===== config.mk =====
export PLATFORM = asap7
export DESIGN_NAME = wb_commit_queue
export DESIGN_NICKNAME = d
export VERILOG_FILES = /design/src/rtl/wb_commit_queue.sv
export SDC_FILE = /design/constraint.sdc
export NUM_CORES = 1
export LEC_CHECK = 0
export BUFFER_PORTS_ARGS = -buffer_cell BUFx3_ASAP7_75t_R
export CORE_UTILIZATION = 25
export CORNER = TC
export DETAILED_ROUTE_END_ITERATION = 16
export PLACE_DENSITY = 0.41
export REMOVE_ABC_BUFFERS = 1
export SLEW_MARGIN = 10
export SYNTH_ARGS = -nofsm -noshare
export SYNTH_HDL_FRONTEND = slang
export SYNTH_SLANG_ARGS = --single-unit

===== constraint.sdc =====
# times in ps, capacitances in fF
create_clock -name clk -period 580 [get_ports clk]
set_input_delay 87 -clock clk [delete_from_list [all_inputs] [get_ports clk]]
set_output_delay 87 -clock clk [all_outputs]
set_load 3 [all_outputs]

===== src/rtl/wb_commit_queue.sv =====
// wb_commit_queue: arbitrates NUM_SRC register-write producers into an in-order
// DEPTH-entry queue drained one entry per granted cycle, with youngest-match forwarding.
module wb_commit_queue #(
  parameter int XLEN    = 32,
  parameter int AW      = 5,
  parameter int NUM_SRC = 2,
  parameter int DEPTH   = 4,
  localparam int PW     = $clog2(DEPTH),
  localparam int CW     = PW + 1
) (
  input  logic                    clk,
  input  logic                    reset,
  input  logic [NUM_SRC-1:0]      src_valid,
  input  logic [NUM_SRC*AW-1:0]   src_adr,
  input  logic [NUM_SRC*XLEN-1:0] src_data,
  output logic [NUM_SRC-1:0]      src_ready,
  input  logic                    rf_grant,
  output logic                    regw_enable,
  output logic [AW-1:0]           regw_adr,
  output logic [XLEN-1:0]         reg_write,
  input  logic [AW-1:0]           fwd_adr,
  output logic                    fwd_hit,
  output logic [XLEN-1:0]         fwd_data,
  output logic [CW-1:0]           count,
  output logic                    full,
  output logic                    empty
);
  logic [AW-1:0]   adr_q  [DEPTH];
  logic [XLEN-1:0] data_q [DEPTH];
  logic [DEPTH-1:0] vld_q;
  logic [PW-1:0]   rd_ptr, wr_ptr, idx;
  logic [AW-1:0]   win_adr;
  logic [XLEN-1:0] win_data;
  logic            pop, space, push_real;

  assign empty       = count == '0;
  assign full        = count == CW'(DEPTH);
  assign pop         = rf_grant & ~empty;
  assign space       = ~full | pop;
  assign push_real   = |src_ready & |win_adr;
  assign regw_enable = ~empty;
  assign regw_adr    = empty ? '0 : adr_q[rd_ptr];
  assign reg_write   = empty ? '0 : data_q[rd_ptr];

  // Scan high to low so the lowest-numbered valid channel is the final winner.
  always_comb begin
    src_ready = '0;
    win_adr   = '0;
    win_data  = '0;
    for (int i = NUM_SRC - 1; i >= 0; i--) begin
      if (src_valid[i]) begin
        src_ready    = '0;
        src_ready[i] = space;
        win_adr      = src_adr[i*AW +: AW];
        win_data     = src_data[i*XLEN +: XLEN];
      end
    end
  end

  // Walk oldest to youngest so the youngest match overrides earlier ones.
  always_comb begin
    fwd_hit  = 1'b0;
    fwd_data = '0;
    idx      = '0;
    for (int k = 0; k < DEPTH; k++) begin
      idx = rd_ptr + PW'(k);
      if (vld_q[idx] && adr_q[idx] == fwd_adr && |fwd_adr) begin
        fwd_hit  = 1'b1;
        fwd_data = data_q[idx];
      end
    end
  end

  always_ff @(posedge clk or negedge reset) begin
    if (!reset) begin
      rd_ptr <= '0;
      wr_ptr <= '0;
      count  <= '0;
      vld_q  <= '0;
      for (int i = 0; i < DEPTH; i++) begin
        adr_q[i]  <= '0;
        data_q[i] <= '0;
      end
    end else begin
      if (pop) begin
        vld_q[rd_ptr] <= 1'b0;
        rd_ptr        <= rd_ptr + 1'b1;
      end
      if (push_real) begin
        adr_q[wr_ptr]  <= win_adr;
        data_q[wr_ptr] <= win_data;
        vld_q[wr_ptr]  <= 1'b1;
        wr_ptr         <= wr_ptr + 1'b1;
      end
      count <= count + CW'(push_real) - CW'(pop);
    end
  end
endmodule


==> results of run 1 <==
[routing by layer]
layer	global-route usage, %	up-vias	part of all wire, %
M1	-	5678	-
M2	19.5	8913	45
M3	14.8	679	46
M4	2.30	84	7.0
M5	1.63	0	2.0
M6	0	0	0
M7	0	-	0
[logic make-up after synthesis]
family          synth area share [%]
compound gates                  34.4
xor+xnor                        2.15
fa+ha+maj                      0.105
buf+inv                         7.52
flops                           30.9
other cells                   0.0225
simple gates                    24.8
[where the power goes]
group	leakage (nW)	switching [mW]	total, mW	internal [mW]
registers	29.7	0.173	0.766	0.592
clock network	10.9	0.150	0.395	0.244
logic	139	1.26	2.56	1.30
total	180	1.58	3.72	2.13
[worst min path at each step]
stage | from | endpoint | cells after the start
2_1_floorplan | vld_q[0] | vld_q[0] | 1
5_1_grt | reset | data_q[26] | 1
6_report | reset | data_q[26] | 1
3_3_place_gp | vld_q[2] | vld_q[2] | 1
4_1_cts | reset | data_q[58] | 1
3_5_place_dp | vld_q[2] | vld_q[2] | 1
[cell type report]
class / count / area (um2)
well taps: 258 / 7.52
flip-flops and latches: 159 / 60.3
inverters: 51 / 2.33
multi-input cells: 1175 / 121
clock buffers: 26 / 6.69
clock inverters: 6 / 0.525
repair buffers: 214 / 22.4
fillers: 3665 / 547
tie cells: 159 / 6.95
repair inverters: 1 / 0.0583
[cells in the final DEF (no fill, tap or decap), types with 27 or more instances in the layout]
master,n
INVx1,49
BUFx3,168
TIEHIx1,159
AO22x1,37
OA21x2,195
BUFx6f,27
AO21x1,177
DFFASRHQNx1,159
AOI21x1,31
NOR2x1,64
AND3x1,76
NAND2x1,233
OA211x2,90
AND2x2,117
[Yosys cell counts (4+ instances only)]
library cell  number  area, um2
AND3x1            77       6.74
AND4x1             5      0.510
NAND2x1          233       20.4
AO21x1           178       15.6
BUFx2            111       8.09
AOI21x1           31       3.62
OR2x2              4      0.350
OR4x1              5      0.510
NOR2x1            65       5.69
BUFx12f            4       1.05
AO221x2           19       3.05
XOR2x2            13       2.08
AO221x1            6      0.875
AND2x2           120       10.5
DFFASRHQNx1      159       60.3
INVx1             50       2.19
OA21x2           195       19.9
AO31x2            26       6.07
XNOR2x2           12       1.92
AND2x4             5      0.729
OAI21x1            8      0.933
BUFx3             18       1.57
BUFx6f            10       1.46
OR3x1             16       1.40
OA211x2           90       10.5
AO22x1            37       4.86
[worst max-delay path: stages (launching register included)]
cell,delay [ps]
DFFASRHQNx1,61
BUFx6f,29
BUFx6f,24
BUFx3,44
AND2x2,56
AO21x1,29
NOR2x1,13
AO21x1,19
AND3x1,26
AO31x2,24
AO221x2,32
BUFx6f,18
[sequential cells by signal (all words and copies together) (netlist names)]
| register | cells |
|---|---|
| adr_q | 20 |
| data_q | 128 |
| wr_ptr | 2 |
| count | 3 |
| vld_q | 4 |
| rd_ptr | 2 |
[per-stage QoR]
stage / setup slack (ps) / hold slack (ps) / utilization [%] / TNS, ps / cell area, um2
after global routing: -26.3 / 12.3 / 29.4 / -583 / 228
after detailed placement: 24.2 / 63.9 / 27.7 / 0 / 215
after floorplan: -1140 / 59.1 / - / -76869 / 189
after global placement: 31.1 / 63.7 / 27.7 / 0 / 215
final: -14.1 / 10.1 / 29.4 / -87.2 / 228
after CTS: -6.68 / 25.3 / 29.3 / -155 / 227
[timing repair]
action | 4_1_cts | 5_1_grt
pin swaps | 26 | 12
gates resized for setup | 61 | 5
setup buffers | 13 | 1
endpoints found under the setup margin | 33 | 33
cloned | 14 | 0
==> impl_metrics.tcl, run 1 <==
set metrics [dict create \
    outcome "finished, violations left" \
    violations "setup timing" \
    drc_errors 0 \
    syn_inst 1524 \
    drive_gt1_share_pct 42.2 \
    synthesis.area_um2 195 \
    setup_viol 19 \
    placement_rows 103 \
    cts_buffers 17 \
    worstRegToRegCells 8 \
    critPathMaxFanout 60 \
    cp.arrival_ps 507 \
    powerDensity_mw_per_mm2 16300 \
    rr_startpoint "count[1]" \
    vias 15354 \
    m2_length_um 2630 \
    crit_path_start "rd_ptr[0]" \
    cts_tree "done" \
    first_pass_iters 4 \
    route.m3.wl_um 2650 \
    reg2reg_slack_ps 210 \
    synth_area_per_cell_um2 0.128 \
    nNetsFinal 1863 \
    areaGrowthSynthToFinish_pct 17.1 \
    synth_seq_cells 159 \
    final_hold_viol_count 0 \
    relSlewSlack_pct 16.8 \
    core_um2 775 \
    grt_pass1_vias 13775 \
    async_flop_share_pct 100 \
    route.m4.wl_um 405 \
    crit_type "register to output pin" \
    grt_max_degree 113 \
    fin_cells 2049 \
    ys_warn_count 1 \
    root_buffer "BUFx8" \
    hold_path.class "primary input to asynchronous set/reset pin" \
    ys.flop_type "DFFASRHQNx1" \
    io_buffers 161 \
    clk_latency_ps 84 \
    gr-total-overflow 0 \
    grt_use_total_pct 7.82 \
    die-height_um 29.9 \
    fin_crit_ps 594 \
    p_leak_nw 180 \
    dp.cells 1988 \
    r2r_end "data_q[12]" \
    hpwlAfterDp_um 3740 \
    hold_buffers 0 \
    ys_types 43 \
    routed_wl_um 5810 \
    slew_violations 0 \
    cts_buffer_depth 2 \
    drtIter0Drc 332 \
    tightestPinTransition_ps 266 \
    endpoint "fwd_data[16]" \
    start_util_pct 25.1 \
    cp-end-kind "output pin" \
    finalPower_mw 3.72 \
    grt_pass1_wl_um 8490 \
    die-area_um2 895 \
    cts.sinks 159 \
    critPathLaunchType "register" \
    drt-wirelength-per-cell_um 2.83 \
    drv_cap 0 \
    fp.dieW_um 29.9 \
    yosysSeqAreaShare_pct 30.9 \
    setup_slack_ps -14.1 \
    ir_drop_mv 4.49 \
    min_period_over_period_pct 102 \
    required_ps 493 \
    pin_count 162 \
    antenna_cells 0 \
    fin_skew_ps 7.65 \
    clkTransAtPathRegs_ps 14 \
    detail-route-antenna-nets 0 \
    place_congestion 0.540 \
    via_per_inst 7.49 \
    fmax_mhz 1680 \
    rsz0062_at_grt "true" \
    cts-htree-levels 4 \
]
No activity file was read; power rests on OpenSTA's default activity.
==> run 2: changes to the inputs <==
--- a/config.mk
+++ b/config.mk
@@ -8,6 +8,7 @@
 export BUFFER_PORTS_ARGS = -buffer_cell BUFx3_ASAP7_75t_R
 export CORE_UTILIZATION = 25
 export CORNER = TC
+export CTS_BUF_LIST = BUFx2_ASAP7_75t_R BUFx4_ASAP7_75t_R BUFx8_ASAP7_75t_R
 export DETAILED_ROUTE_END_ITERATION = 16
 export PLACE_DENSITY = 0.41
 export REMOVE_ABC_BUFFERS = 1
==> run 2 against run 1 <==
Against the previous run: the flow now finishes without violations; highest routed layer unchanged; flip-flop and latch count did not move; register-to-register slack gained 3 ps; maximum frequency is 2.7% higher; routed wire length down 1.0%; setup slack better by 15 ps.
==> impl_metrics.tcl, run 2 (synthesized netlist as in run 1, its figures left out) <==
set metrics [dict create \
    setup_viol 0 \
    fmax_mhz 1730 \
    root_buffer "BUFx8" \
    use_m2_pct 19.1 \
    hold_path.class "primary input to asynchronous set/reset pin" \
    relSlewSlack_pct 30.1 \
    cp.arrival_ps 492 \
    vias 15452 \
    design_area_um2 224 \
    io_buffers 161 \
    core_um2 775 \
    drt-wirelength-per-cell_um 2.82 \
    antenna_cells 0 \
    cts.sinks 159 \
    hpwlAfterDp_um 3740 \
    rsz0062_at_grt "true" \
    cts_tree "done" \
    hold_buffers 0 \
    placed_area_um2 215 \
    nNetsFinal 1856 \
    final_cell_mix "NAND2x1, OA21x2, AO21x1" \
    fin_skew_ps 5.66 \
    largest-register "data_q" \
    setup_slack_ps 1.39 \
    largestRegisters "data_q: 128 flops, adr_q: 20 flops, vld_q: 4 flops" \
    cts_buffers 17 \
    grt_pass1_wl_um 8260 \
    grt_use_total_pct 7.56 \
    fp.dieW_um 29.9 \
    cp-end-kind "output pin" \
    cts-htree-levels 4 \
    final_common_cell "NAND2x1" \
    use_m3_pct 14.3 \
    die-height_um 29.9 \
    die-area_um2 895 \
    reg2reg_slack_ps 213 \
    drc_errors 0 \
    place_congestion 0.540 \
    final_hold_viol_count 0 \
    outcome "complete, no violations" \
    grt_pass1_vias 13629 \
    cts_buffer_depth 2 \
    ir_drop_mv 3.79 \
    min_period_over_period_pct 99.8 \
    gr-total-overflow 0 \
    fin_crit_ps 579 \
    placement_rows 103 \
    drtIter0Drc 310 \
    tightestPinTransition_ps 224 \
    drv_cap 0 \
    critPathLaunchType "register" \
    drive_gt1_share_pct 41.9 \
    first_pass_iters 4 \
    via_per_inst 7.57 \
    clkTransAtPathRegs_ps 19 \
    areaGrowthSynthToFinish_pct 14.9 \
    detail-route-antenna-nets 0 \
    largest_reg_flops 128 \
    powerDensity_mw_per_mm2 15900 \
    routed_wl_um 5750 \
    clk_latency_ps 70 \
    top_usage_layer "M2" \
    grt_max_degree 113 \
    nFillCells 3681 \
    use_m4_pct 1.90 \
    fin_cells 2042 \
    dp.cells 1988 \
    start_util_pct 25.1 \
    slew_violations 0 \
    pin_count 162 \
    critPathMaxFanout 32 \
    crit_type "register to output pin" \
    p_leak_nw 171 \
    required_ps 493 \
    dp_slack_ps 24.2 \
]
## run 2: cell count changes in the layout (fill, tap and decap cells not counted), sizes merged
cell  before  now
BUF      240  231
INV       58   62
AND2     130  128
## run 2: power by group
part	leakage (nW)	switching [mW]	internal [mW]
sequential	29.7	0.174	0.590
clock	5.56	0.130	0.122
combinational	136	1.25	1.28
## run 2: routing by layer
layer	vias to the layer above	wire length [um]	share of wire [%]
M1	5662	-	-
M2	9041	2660	46
M3	657	2640	46
M4	92	338	5.9
M5	0	110	1.9
M6	0	0	0
M7	-	0	0
## run 2: cell type report
class,count,area (um2),share of cell area (%)
clock buffer,22,3.54,1.58
clock inverter,10,0.758,0.339
inverter,51,2.33,1.04
multi-input combinational,1173,121,54.0
sequential,159,60.3,26.9
tap,258,7.52,3.36
tie,159,6.95,3.11
timing repair buffer,209,21.5,9.61
timing repair inverter,1,0.0583,0.0261
## run 2: worst paths after layout
kind / end / cells after the start / startpoint
min reg2reg: vld_q[2] / 1 / vld_q[2]
min in group clk: vld_q[2] / 1 / vld_q[2]
min: data_q[26] / 1 / reset
max: fwd_data[24] / 12 / rd_ptr[0]
max in group asynchronous: data_q[112] / 2 / reset
max reg2reg: data_q[12] / 8 / count[1]
## run 2: worst max-delay path, cell delays in order (launching register included)
cell	delay, ps
DFFASRHQNx1	61
BUFx6f	30
BUFx4f	25
AND2x2	20
AO21x1	23
XOR2x2	35
AND3x1	29
OA21x2	33
BUFx12f	25
AND3x1	38
AO31x2	24
AO221x2	30
BUFx3	21
## run 2: stage by stage
step / hold slack (ps) / TNS (ps) / power [mW] / utilization (%)
2_1_floorplan: 59.1 / -76869 / 2.76 / -
3_3_place_gp: 63.7 / 0 / 3.23 / 27.7
3_5_place_dp: 63.9 / 0 / 3.23 / 27.7
4_1_cts: 39.1 / 0 / 3.52 / 28.5
5_1_grt: 34.7 / -271 / 3.71 / 28.9
6_report: 38.2 / 0 / 3.55 / 28.9
## run 2: timing repair
action / CTS / global route
cloned: 4 / 7
endpoints found under the setup margin: 33 / 32
hold endpoints to repair: 0 / 0
pin swaps: 7 / 30
gates resized for setup: 27 / 26
setup buffers: 6 / 4
